## config.mk

```make
export PLATFORM = ihp-sg13g2
export DESIGN_NAME = led_pwm_ctrl
export DESIGN_NICKNAME = d
export VERILOG_FILES = /design/src/rtl/led_pwm_ctrl.sv
export SDC_FILE = /design/constraint.sdc
export NUM_CORES = 1
export LEC_CHECK = 0
export BUFFER_PORTS_ARGS = -buffer_cell sg13g2_buf_2
export CORE_ASPECT_RATIO = 0.8
export CORE_MARGIN = 24
export CORE_UTILIZATION = 30
export DETAILED_ROUTE_END_ITERATION = 6
export PLACE_DENSITY = 0.53
export SYNTH_ARGS = -nofsm -noshare
export SYNTH_HDL_FRONTEND = slang
export SYNTH_SLANG_ARGS = --single-unit
```

## constraint.sdc

```tcl
create_clock -name clk -period 2.8 [get_ports clk]
set_input_delay 0.56 -clock clk [delete_from_list [all_inputs] [get_ports clk]]
set_output_delay 0.56 -clock clk [all_outputs]
set_load 0.005 [all_outputs]
```

## src/rtl/led_pwm_ctrl.sv

```systemverilog
// Twelve-channel LED PWM controller: shadow duty registers written over a valid/ready port,
// copied to the active set only at period boundaries so outputs never glitch mid-period.
module led_pwm_ctrl #(
    parameter int NUM_CH   = 12,
    parameter int DUTY_W   = 4,
    parameter int PRESCALE = 1024
) (
    input  logic              clk,
    input  logic              resetn,
    input  logic              en,
    input  logic              cfg_valid,
    output logic              cfg_ready,
    input  logic [3:0]        cfg_addr,
    input  logic [DUTY_W-1:0] cfg_duty,
    output logic              cfg_err,
    output logic              period_start,
    output logic [NUM_CH-1:0] led
);

    localparam int PRE_W = (PRESCALE > 2) ? $clog2(PRESCALE) : 1;
    localparam logic [PRE_W-1:0]  PRE_MAX  = PRE_W'(PRESCALE - 1);
    localparam logic [DUTY_W-1:0] CNT_MAX  = DUTY_W'((1 << DUTY_W) - 2);
    localparam logic [4:0]        NUM_CH_L = 5'(NUM_CH);

    logic [PRE_W-1:0]  pre_q, pre_d;
    logic [DUTY_W-1:0] cnt_q, cnt_d;
    logic              restart_q, restart_d;
    logic              err_q, err_d;
    logic [NUM_CH-1:0] led_q, led_d;
    logic [DUTY_W-1:0] shadow_q [NUM_CH];
    logic [DUTY_W-1:0] shadow_d [NUM_CH];
    logic [DUTY_W-1:0] active_q [NUM_CH];

    logic tick;
    logic wrap;
    logic load;
    logic accept;
    logic addrOk;

    // Load is gated by resetn so the outputs show their idle values while reset is held.
    assign tick   = en && (pre_q == PRE_MAX);
    assign wrap   = tick && (cnt_q == CNT_MAX);
    assign load   = resetn && en && (wrap || restart_q);
    assign addrOk = ({1'b0, cfg_addr} < NUM_CH_L);
    assign accept = cfg_valid && cfg_ready;

    assign cfg_ready    = !load;
    assign period_start = load;
    assign cfg_err      = err_q;
    assign led          = led_q;

    always_comb begin
        pre_d = pre_q;
        cnt_d = cnt_q;
        if (!en) begin
            pre_d = '0;
            cnt_d = '0;
        end else if (tick) begin
            pre_d = '0;
            cnt_d = wrap ? '0 : cnt_q + DUTY_W'(1);
        end else begin
            pre_d = pre_q + PRE_W'(1);
        end
    end

    always_comb begin
        restart_d = restart_q;
        if (!en) begin
            restart_d = 1'b1;
        end else if (load) begin
            restart_d = 1'b0;
        end
    end

    always_comb begin
        err_d = accept && !addrOk;
        for (int i = 0; i < NUM_CH; i++) begin
            shadow_d[i] = shadow_q[i];
            if (accept && addrOk && (cfg_addr == 4'(i))) begin
                shadow_d[i] = cfg_duty;
            end
        end
    end

    // Compare uses the registered active set and count, so led lags them by one cycle.
    always_comb begin
        led_d = '0;
        for (int i = 0; i < NUM_CH; i++) begin
            led_d[i] = en && (active_q[i] > cnt_q);
        end
    end

    always_ff @(posedge clk or negedge resetn) begin
        if (!resetn) begin
            pre_q     <= '0;
            cnt_q     <= '0;
            restart_q <= 1'b1;
            err_q     <= 1'b0;
            led_q     <= '0;
        end else begin
            pre_q     <= pre_d;
            cnt_q     <= cnt_d;
            restart_q <= restart_d;
            err_q     <= err_d;
            led_q     <= led_d;
        end
    end

    always_ff @(posedge clk or negedge resetn) begin
        if (!resetn) begin
            for (int i = 0; i < NUM_CH; i++) begin
                shadow_q[i] <= '0;
                active_q[i] <= '0;
            end
        end else begin
            for (int i = 0; i < NUM_CH; i++) begin
                shadow_q[i] <= shadow_d[i];
                if (load) begin
                    active_q[i] <= shadow_q[i];
                end
            end
        end
    end

endmodule

```

# ---- Word-level counts from Yosys, hierarchy flattened
# Cells that the tools add are included.
dict set report op_classes {
  magnitude_cmp 13
  add_sub_neg 2
  n_eq_ne 15
  mux 7
  reduce_logical 35
}
# op count
set op_table {}
lappend op_table {{greater-than comparator 4 bit} 12}
lappend op_table {{logical AND 1 bit} 31}
lappend op_table {{equality test 4 bit (second input constant)} 5}
lappend op_table {{2-to-1 mux 10 bit} 2}
lappend op_table {{equality test 4 x 3 -> 1 bit (second input constant)} 4}
lappend op_table {{2-to-1 mux 4 bit} 3}
lappend op_table {{adder 10 x 1 -> 10 bit (second input constant)} 1}
lappend op_table {{equality test 10 bit (second input constant)} 1}
lappend op_table {{equality test 4 x 2 -> 1 bit (second input constant)} 2}
lappend op_table {{adder 4 x 1 -> 4 bit (second input constant)} 1}
lappend op_table {{equality test 4 x 1 -> 1 bit (second input constant)} 1}
lappend op_table {{logical NOT 4 bit} 1}
lappend op_table {{< comparator 4 bit (second input constant)} 1}
lappend op_table {{!= test 2 x 1 -> 1 bit (second input constant)} 2}
lappend op_table {{logical NOT 1 bit} 2}
lappend op_table {{2-to-1 mux 1 bit} 2}
lappend op_table {{logical OR 1 bit} 1}
dict set report totals {
  in_bits 12
  wordCells 101
  register_bits 124
  output_inout_bits 15
}

# ---- Logic depth before layout (Yosys ltp)
# Gate-level depths: netlist of run 1.
dict set report depth {
  depth_word 9
  mapped_depth 8
  mapped_depth_nobuf 4
}

# ---- Worst setup path before layout of run 1
# No wires, ideal clock.
dict set report synth_path {
  path_type {in2out}
  start {in en}
  end {out cfg_ready}
  path_stages 7
  path_buffers 3
  arrival_time_ps 1283
  setup_slack_ps 957
  required_time_ps 2240
  cell_sequence {nand4_1 or4_1 buf_4 a21oi_2 buf_8 buf_16 inv_1}
}
dict set report synth_via {
  elab_chain_cells 5
}
# element line
set synth_rtl {}
lappend synth_rtl {{from (decl)} 10} ;# input logic en,
lappend synth_rtl {{logical AND 1 bit} 41} ;# assign tick = en && (pre_q == PRE_MAX);
lappend synth_rtl {{logical AND 1 bit} 42} ;# assign wrap = tick && (cnt_q == CNT_MAX);
lappend synth_rtl {{logical OR 1 bit} 43} ;# assign load = resetn && en && (wrap || restart_q);
lappend synth_rtl {{logical AND 1 bit *} 43}
lappend synth_rtl {{net period_start} 16} ;# output logic period_start,
lappend synth_rtl {{logical NOT 1 bit *} 47} ;# assign cfg_ready = !load;
lappend synth_rtl {{to (decl)} 12} ;# output logic cfg_ready,
# The timed path passes the listed nets; every way through them passes the cells marked *.

# ---- Worst setup path in the final report of run 1
dict set report layout_path {
  start {reg cnt_q[1]}
  end {out cfg_ready}
}
dict set report layout_via {
  elab_chain_cells 5
}
# element line
set layout_rtl {}
lappend layout_rtl {{from (decl)} 26} ;# logic [DUTY_W-1:0] cnt_q, cnt_d;
lappend layout_rtl {{from (signal assigned)} 102} ;# cnt_q <= cnt_d;
lappend layout_rtl {{equality test 4 bit} 42}
lappend layout_rtl {{logical AND 1 bit} 42}
lappend layout_rtl {{logical OR 1 bit} 43}
lappend layout_rtl {{logical AND 1 bit} 43}
lappend layout_rtl {{logical NOT 1 bit} 47}
# No other way between the ends.

==> results of run 1 <==
[report_power, final]
part	switching, uW	internal, uW
logic	227	360
clock network	667	1690
registers	186	3010
[registers in the layout, summed over array words and instances (netlist names)]
name       count
active_q      48
shadow_q      48
led           12
pre_q         10
cnt_q          4
cfg_err        1
restart_q      1
[worst max-delay path: cells and delay by family (launching register included)]
| kind | cells | cell delay, ns |
|---|---|---|
| buffers and inverters | 2 | 0.14 |
| AND/OR/NAND/NOR | 2 | 0.58 |
| AO/OA/AOI/OAI | 1 | 0.20 |
| flip-flops | 1 | 0.26 |
[per-stage QoR]
stage	hold slack (ns)	setup WS [ns]	cell area [sq um]
after global placement	0.300	0.723	10700
after CTS	0.303	0.653	12200
after floorplan	0.295	0.957	10600
after global routing	0.321	0.517	12200
final	0.309	0.692	12200
after detailed placement	0.309	0.646	10700
[layout by cell type, fill, tap and decap left out]
cell type / synthesis / routed
inv_1: 24 / 28
nand3b_1: 3 / 3
buf_16: 5 / 16
xnor2_1: 3 / 3
mux2_1: 93 / 93
a21oi_1: 16 / 16
buf_1: 24 / 49
dfrbpq_1: 124 / 124
nor4_1: 1 / 1
nor4_2: 1 / 1
nand2b_1: 30 / 30
nand3_1: 22 / 22
nand4_1: 27 / 27
a21oi_2: 1 / 1
buf_8: 3 / 33
o21ai_1: 24 / 24
nor2_1: 22 / 22
buf_2: 2 / 27
and3_1: 4 / 4
or4_1: 1 / 1
and4_1: 3 / 3
a221oi_1: 7 / 7
xor2_1: 6 / 6
nand2_1: 23 / 23
a22oi_1: 14 / 14
and2_1: 13 / 13
nor2b_1: 4 / 4
nor3_1: 1 / 1
[metal layers]
| layer | track usage (%) | vias up |
|---|---|---|
| Metal5 | 0 | - |
| Metal3 | 8.87 | 55 |
| Metal4 | 0.0533 | 0 |
| Metal1 | - | 2060 |
| Metal2 | 10.0 | 1842 |
[worst max path at each step]
stage               slack [ns]  cells after the start                       end
floorplan                 0.96                      7                 cfg_ready
global placement          0.72                      7  active_q[11]$_DFFE_PN0P_
detailed placement        0.65                      7   active_q[8]$_DFFE_PN0P_
CTS                       0.65                      5                 cfg_ready
global route              0.52                      5                 cfg_ready
finish                    0.69                      5                 cfg_ready
[cell type report]
cell class | count | area [sq um]
Clock buffer | 49 | 1500
Timing Repair Buffer | 76 | 601
Inverter | 24 | 131
Clock inverter | 4 | 21.8
Multi-Input combinational cell | 319 | 3880
Fill cell | 2116 | 21900
Sequential cell | 124 | 6070
[kinds of logic after synthesis]
family                 Yosys count  share of synthesized area, %
XOR/XNOR                         9                          1.23
multiplexers                    93                          15.9
flip-flops                     124                          57.3
buffers and inverters           59                          5.99
AO/OA/AOI/OAI                   62                          5.96
AND/OR/NAND/NOR                155                          13.5
==> reports/results.tsv, run 1 <==
stage	metric	value	unit
setup_path	cpPeakStageDelay	0.34	ns
worst_hold_path	whs_endpoint	active_q[33]$_DFFE_PN0P_	
sta	fin_crit	2.11	ns
yosys	post-synth-top-area-cell	dfrbpq_1	
yosys	yosys.area.top_type_share	57.3	%
yosys	synth_warnings	1	
finish	drive_gt1_share	13.1	%
floorplanning	rows	43	
floorplanning	initial_utilization	31.1	%
floorplanning	die_w	258	um
yosys	synth_fp_nets	514	
yosys	ys_seq_elements	124	
route	ant_nets	0	
yosys	ys_seq_area_share	57.3	%
finish	nets	606	
clock_network	clk_pin_slew	0.02	ns
power_and_ir_drop	power_density	503	nW/um^2
setup_path	critPathMaxFanout	8	
setup_path	crit_chain	nand3b_1 -> or4_1 -> a21oi_2 -> inv_1 -> buf_2	
setup_path	cp-end-kind	output port	
finish	num_antenna_cells	0	
setup_path	r2r-start	cnt_q[1]$_DFFE_PN0P_	
worst_hold_path	hold-path-cell-count	1	
route	wl_metal2	9280	um
floorplanning	core_area	34100	sq um
grt	grt-ovfl-total	0	
yosys	synth-main-ff-cell	dfrbpq_1	
yosys	ys_types	29	
finish	fin_cells	596	
setup_path	reg2reg_to	active_q[2]$_DFFE_PN0P_	
route	via_per_inst	6.64	
run_status	status	complete, but fails checks	
route	routed.top_layer	Metal4	
clock_network	hold_buffers	0	
sta	fin_skew	0.00621	ns
place	dpl.hpwl	14300	um
route	vias	3957	
setup_path	cp.arrival	1.55	ns
yosys	yosysMostFrequentCell	dfrbpq_1	
sta	fin_tns_setup	0	ns
grt	grt_max_degree	17	
clock_network	cts_buffer_depth	3	
sta	fmax	474	MHz
place	dp_cells	543	
yosys	yosys-top-cells-count	dfrbpq_1 (124), mux2_1 (93), nand2b_1 (30)	
run_status	failed_checks	max-fanout violations	
route	route.metal4.wl	294	um
clock_network	clkLatencyLatePin	0.37	ns
route	wl_metal3	9730	um
place	gp_congestion	0.462	
clock_network	cts_max_level	5	
sta	rsz0062_at_grt	false	
yosys	syn_avg_cell_area	21.1	sq um
route	wirelength	19300	um
floorplanning	tap_cells	0	
setup_path	cp-start-kind	flip-flop	
route	post-route-drc-count	0	
clock_network	postCtsSetupRepairBufs	0	
floorplanning	ios	27	
grt	grt_pass1_vias	4308	
floorplanning	die_area	55800	sq um
clock_network	cts_resized	0	
sta	maxSlewHeadroom	84.0	%
setup_path	reg2reg_depth	6	
sta	slew_violations	0	
sta	timing.final.crit_share	75.3	%
setup_path	startpoint	cnt_q[1]$_DFFE_PN0P_	
yosys	synthCells	502	
sta	worstMarginPinSlew	0.402	ns
route	wl_per_cell	32.4	um
floorplanning	die_h	216	um
worst_hold_path	hold_start	shadow_q[33]$_DFFE_PN0P_	
setup_path	path_class	reg -> out	
power_and_ir_drop	total_power	6150	uW
run	cap_violations	0	
finish	area_delta_synth_final	15.3	%
finish	final_util	35.8	%
setup_path	slowest_stage	or4_1	
grt	antenna_found_initial	0	
route	drt_iter0_drc	192	
sta	hold_violations	0	
clock_network	cts_tree	done	
clock_network	cts.sinks	124	
place	io_buffers	26	
grt	grt_pass1_wl	30200	um
route	dr.pass1.iters	4	
sta	fanout_violations	1	
yosys	synthesis.area	10600	sq um
clock_network	cts_root_buf	buf_8	
grt	grt_util_all_layers	4.72	%
yosys	synth.area.top_cells	dfrbpq_1 (57%), mux2_1 (16%), nand4_1 (2.8%)	
power_and_ir_drop	power_leakage	1.45	uW
clock_network	cts_buffers	49	
sta	setup_viol	0	
worst_hold_path	hold_class	reg -> reg	
setup_path	crit_required	2.24	ns
setup_path	reg2reg_slack	0.94	ns
power_and_ir_drop	ir_drop	0.00356	V
(Power assumes the default switching activity.)
==> run 2, diff against run 1 <==
clock period = 2.1 ns   (was 2.8 ns; I/O delays follow)
==> reports/results.tsv, run 2 (synthesis results as in run 1) <==
stage	metric	value	unit
route	dr.pass1.iters	4	
run	cap_violations	0	
finish	design_area	12300	sq um
clock_network	cts_buffers	49	
route	via_per_inst	6.62	
setup_path	cp-start-kind	flip-flop	
sta	maxSlewHeadroom	82.1	%
clock_network	cts_root_buf	buf_8	
grt	antenna_found_initial	0	
sta	finalWorstSetupSlack	0.169	ns
sta	fanout_violations	1	
route	vias	3980	
place	gp_congestion	0.456	
power_and_ir_drop	power_leakage	1.46	uW
finish	layout_common_cells	dfrbpq_1 (124), mux2_1 (93), buf_1 (52)	
sta	setup_viol	0	
floorplanning	rows	43	
finish	final_util	35.9	%
floorplanning	tap_cells	0	
grt	grt_util_all_layers	4.67	%
clock_network	cts_max_level	5	
clock_network	clk_pin_slew	0.02	ns
sta	timing.final.crit_share	91.9	%
floorplanning	die_w	258	um
floorplanning	die_area	55800	sq um
power_and_ir_drop	total_power	8170	uW
finish	multi_input_area	3880	sq um
grt	grt_pass1_wl	29500	um
grt	grt_pass1_vias	4184	
place	place_area	10700	sq um
finish	fillers	2077	
sta	hold_violations	0	
finish	area_delta_synth_final	15.7	%
clock_network	cts_buffer_depth	3	
run_status	status	complete, but fails checks	
place	dpl.hpwl	14100	um
sta	fin_crit	1.93	ns
sta	fmax	518	MHz
setup_path	cp.arrival	1.51	ns
sta	worstMarginPinSlew	0.450	ns
setup_path	critPathMaxFanout	8	
finish	regArea	6070	sq um
route	post-route-drc-count	0	
finish	final_common_cell	dfrbpq_1	
setup_path	cp-end-kind	output port	
grt	grt_max_degree	17	
floorplanning	initial_utilization	31.1	%
clock_network	clkLatencyLatePin	0.37	ns
sta	fin_tns_setup	0	ns
floorplanning	core_area	34100	sq um
clock_network	cts.sinks	124	
route	wirelength	19000	um
route	wl_per_cell	31.6	um
place	pre_cts_slack	0.177	ns
finish	num_antenna_cells	0	
floorplanning	die_h	216	um
setup_path	crit_required	1.68	ns
sta	fin_skew	0.00575	ns
worst_hold_path	hold_class	in -> reg	
floorplanning	ios	27	
place	io_buffers	26	
grt	grt-ovfl-total	0	
power_and_ir_drop	power_density	667	nW/um^2
finish	drive_gt1_share	13.3	%
sta	rsz0062_at_grt	false	
route	ant_nets	0	
route	drt_iter0_drc	217	
run_status	failed_checks	max-fanout violations	
power_and_ir_drop	ir_drop	0.00635	V
finish	nets	611	
clock_network	cts_tree	done	
sta	slew_violations	0	
setup_path	path_class	reg -> out	
run 2: cell types whose count changed in the layout (fill, tap and decap cells not counted), sizes merged:
cell | previous run | this run
buf | 125 | 130
run 2: layer usage:
layer   GRT usage (%)  up-vias  wire (um)
Metal1              -     2066          -
Metal2           9.53     1839       8270
Metal3           9.06       75      10100
Metal4         0.0762        0        653
Metal5              0        -          0
run 2: final cells by class:
| class | instances | share of cell area, % |
|---|---|---|
| repair buffers | 81 | 5.23 |
| clock buffers | 49 | 12.3 |
| inverters | 24 | 1.07 |
| flip-flops and latches | 124 | 49.6 |
| clock inverters | 4 | 0.178 |
| multi-input cells | 319 | 31.7 |
run 2: worst paths after layout:
check	start	end	slack (ns)	depth (start not counted)
min in group asynchronous	resetn	shadow_q[7]$_DFFE_PN0P_	0.53	2
hold reg to reg	shadow_q[33]$_DFFE_PN0P_	active_q[33]$_DFFE_PN0P_	0.31	1
hold / removal	en	restart_q$_DFFE_PN1P_	0.24	3
max in group asynchronous	resetn	pre_q[1]$_DFF_PN0_	1.00	4
setup reg to reg	pre_q[5]$_DFF_PN0_	shadow_q[33]$_DFFE_PN0P_	0.28	6
setup / recovery	cnt_q[0]$_DFFE_PN0P_	cfg_ready	0.17	5
run 2: critical path, stage by stage, from the launching register on:
cell and delay [ns]:
dfrbpq_1 0.26, nand3b_1 0.27, or4_1 0.32, a21oi_2 0.16, inv_1 0.06, buf_2 0.08
run 2: power by group:
group	switching [uW]	internal [uW]
sequential	241	4020
clock	884	2260
combinational	293	480
total	1420	6760
run 2: what timing repair did:
action,CTS,global route
resized for setup,0,0
setup buffers,0,2
setup endpoints to repair,0,1
hold buffers,0,0
run 2: metrics by stage:
stage / hold slack [ns] / instances
2_1_floorplan: 0.295 / 502
3_3_place_gp: 0.304 / 546
3_5_place_dp: 0.305 / 546
4_1_cts: 0.225 / 599
5_1_grt: 0.239 / 601
6_report: 0.238 / 601
==> run 3, diff against run 2 <==
ABC_AREA = 1   (was default)
CORE_MARGIN = 35   (was 24)
==> reports/results.tsv, run 3 <==
stage	metric	value	unit
place	pre_cts_slack	0.230	ns
route	ant_nets	0	
sta	rsz0062_at_grt	true	
run	cap_violations	0	
run_status	status	complete, but fails checks	
clock_network	cts.sinks	124	
floorplanning	initial_utilization	31.3	%
yosys	synthesis.area	10200	sq um
yosys	synthCells	544	
power_and_ir_drop	ir_drop	0.00802	V
grt	grt-ovfl-total	0	
sta	slew_violations	0	
floorplanning	die_area	65000	sq um
sta	fanout_violations	1	
grt	antenna_found_initial	0	
finish	fillers	2043	
setup_path	cp-end-kind	output port	
power_and_ir_drop	switching_power	1410	uW
clock_network	cts_max_level	5	
clock_network	clk_pin_slew	0.02	ns
grt	grt_pass1_wl	31100	um
power_and_ir_drop	power.share.clock	40.2	%
power_and_ir_drop	p_seq_share	52.1	%
sta	timing.final.crit_share	93.9	%
worst_hold_path	hold_class	in -> reg	
clock_network	cts_buffers	49	
setup_path	path_class	reg -> out	
yosys	yosys.area.top_type_share	59.4	%
power_and_ir_drop	power_density	649	nW/um^2
finish	layout_common_cells	dfrbpq_1 (122), nand2_1 (105), buf_1 (85)	
yosys	synth-main-ff-cell	dfrbpq_1	
setup_path	crit_end	cfg_ready	
clock_network	cts_buffer_depth	3	
setup_path	reg2reg_depth	12	
grt	use_metal2	9.12	%
power_and_ir_drop	intPower	6460	uW
finish	final_common_cell	dfrbpq_1	
setup_path	reg2reg_slack	0.40	ns
yosys	synth_warnings	1	
grt	grt_max_degree	17	
clock_network	cts_tree	done	
setup_path	r2r-start	pre_q[0]$_DFF_PN0_	
grt	grtUsagemetal4	0.0132	%
grt	grt_pass1_vias	4596	
yosys	synth_fp_nets	556	
sta	fin_skew	0.00891	ns
finish	area_delta_synth_final	18.6	%
floorplanning	die_h	235	um
route	dr.pass1.iters	4	
setup_path	slowest_stage	dfrbpq_2	
place	gp_congestion	0.467	
clock_network	hold_buffers	0	
route	drt_iter0_drc	146	
sta	finalWorstSetupSlack	0.127	ns
floorplanning	die_w	276	um
power_and_ir_drop	power_leakage	1.36	uW
route	wl_per_cell	30.0	um
setup_path	crit_chain	nand2_2 -> nor3_2 -> nand4_1 -> nor3_2 -> nand3_1 -> nand2_2 -> nand2_2 -> buf_8 -> buf_8	
clock_network	cts_root_buf	buf_8	
finish	drive_gt1_share	13.1	%
setup_path	crit_top_cell	nand2_2	
sta	setup_viol	0	
sta	fmax	507	MHz
setup_path	critPathMaxFanout	7	
grt	grt_util_all_layers	4.11	%
setup_path	cpPeakStageDelay	0.19	ns
floorplanning	rows	42	
yosys	yosys-top-cells-count	dfrbpq_1 (124), nand2_1 (105), nand4_1 (62)	
power_and_ir_drop	swShare	17.9	%
sta	hold_violations	0	
finish	num_antenna_cells	0	
floorplanning	core_area	32700	sq um
power_and_ir_drop	power_frac_comb	7.7	%
run_status	failed_checks	max-fanout violations	
sta	maxSlewHeadroom	86.2	%
grt	gr-usage-metal3	7.46	%
grt	busiest_layer	Metal2	
route	via_per_inst	6.54	
place	io_buffers	26	
sta	worstMarginPinSlew	0.347	ns
setup_path	cp.arrival	1.55	ns
yosys	syn_avg_cell_area	18.8	sq um
setup_path	crit_required	1.68	ns
yosys	ys_seq_area_share	59.4	%
yosys	synth.area.top_cells	dfrbpq_1 (59%), nand2_1 (7.5%), nand4_1 (6.6%)	
sta	fin_crit	1.97	ns
route	vias	4387	
yosys	yosysMostFrequentCell	dfrbpq_1	
clock_network	clkLatencyLatePin	0.36	ns
route	wirelength	20100	um
finish	nets	681	
setup_path	startpoint	pre_q[0]$_DFF_PN0_	
yosys	ys_seq_elements	124	
setup_path	cp-start-kind	flip-flop	
yosys	post-synth-top-area-cell	dfrbpq_1	
setup_path	reg2reg_to	shadow_q[13]$_DFFE_PN0P_	
floorplanning	tap_cells	0	
route	post-route-drc-count	0	
sta	fin_tns_setup	0	ns
floorplanning	ios	27	
yosys	ys_types	22	
place	dpl.hpwl	14700	um
run 3: changes by cell type after synthesis, sizes merged, moves of 9 or more:
cell    change
nand2      +85
nand3      -19
a22oi      +10
inv         +9
nand2b     -30
nor3       +10
nor2       +10
and2       -13
nand4      +35
a21oi      +19
mux2       -56
run 3: kinds of logic after synthesis:
group | count (synthesis) | share of synthesized area [%]
flip-flops | 124 | 59.4
AO/OA/AOI/OAI | 89 | 8.41
AND/OR/NAND/NOR | 220 | 18.4
buffers and inverters | 74 | 7.14
multiplexers | 37 | 6.57
run 3: cell type report:
type	instances	area (sq um)	area share, %
Clock buffer	49	1500	12.4
Timing Repair Buffer	115	918	7.57
Multi-Input combinational cell	346	3420	28.2
Sequential cell	124	6080	50.1
Inverter	33	181	1.50
Clock inverter	4	21.8	0.180
run 3: power groups by stage:
stage	sequential (uW)	clock [uW]	combinational (uW)
after detailed placement	4120	0	599
after floorplan	4050	0	434
final	4100	3170	603
after CTS	4100	3200	606
after global placement	4120	0	584
after global routing	4140	3310	682
run 3: worst min-delay path by stage:
stage                            start            endpoint  slack [ns]  depth (start not counted)
finish                     cfg_addr[3]   cfg_err$_DFF_PN0_        0.25                          3
detailed placement  pre_q[0]$_DFF_PN0_  pre_q[0]$_DFF_PN0_        0.28                          1
global route               cfg_addr[3]   cfg_err$_DFF_PN0_        0.23                          3
CTS                        cfg_addr[3]   cfg_err$_DFF_PN0_        0.22                          3
global placement    pre_q[0]$_DFF_PN0_  pre_q[0]$_DFF_PN0_        0.27                          1
floorplan           pre_q[0]$_DFF_PN0_  pre_q[0]$_DFF_PN0_        0.26                          1
run 3: worst max-delay path: cells and delay by family, from the launching register on:
kind,cells,cell delay [ns]
buf+inv,2,0.19
simple gates,7,0.79
flops,1,0.19
run 3: what timing repair did:
item | CTS | global route
pin swaps | 3 | 5
gates cloned | 0 | 0
resized for setup | 0 | 5
setup buffers | 4 | 12
setup endpoints to repair | 2 | 2
run 3: metal layers:
metal	vias to the layer above	wire [um]	share of wire, %
Metal5	-	82	0.41
Metal3	102	9780	49
Metal4	6	555	2.8
Metal1	2250	-	-
Metal2	2029	9690	48
run 3: metrics by stage:
stage / utilization (%) / power [uW] / cell area (sq um) / hold slack [ns] / instances
2_1_floorplan: - / 4490 / 10200 / 0.258 / 544
3_3_place_gp: 32.0 / 4700 / 10400 / 0.268 / 602
4_1_cts: 36.7 / 7910 / 12000 / 0.222 / 659
3_5_place_dp: 32.0 / 4720 / 10400 / 0.285 / 602
5_1_grt: 37.1 / 8130 / 12100 / 0.227 / 671
6_report: 37.1 / 7870 / 12100 / 0.246 / 671
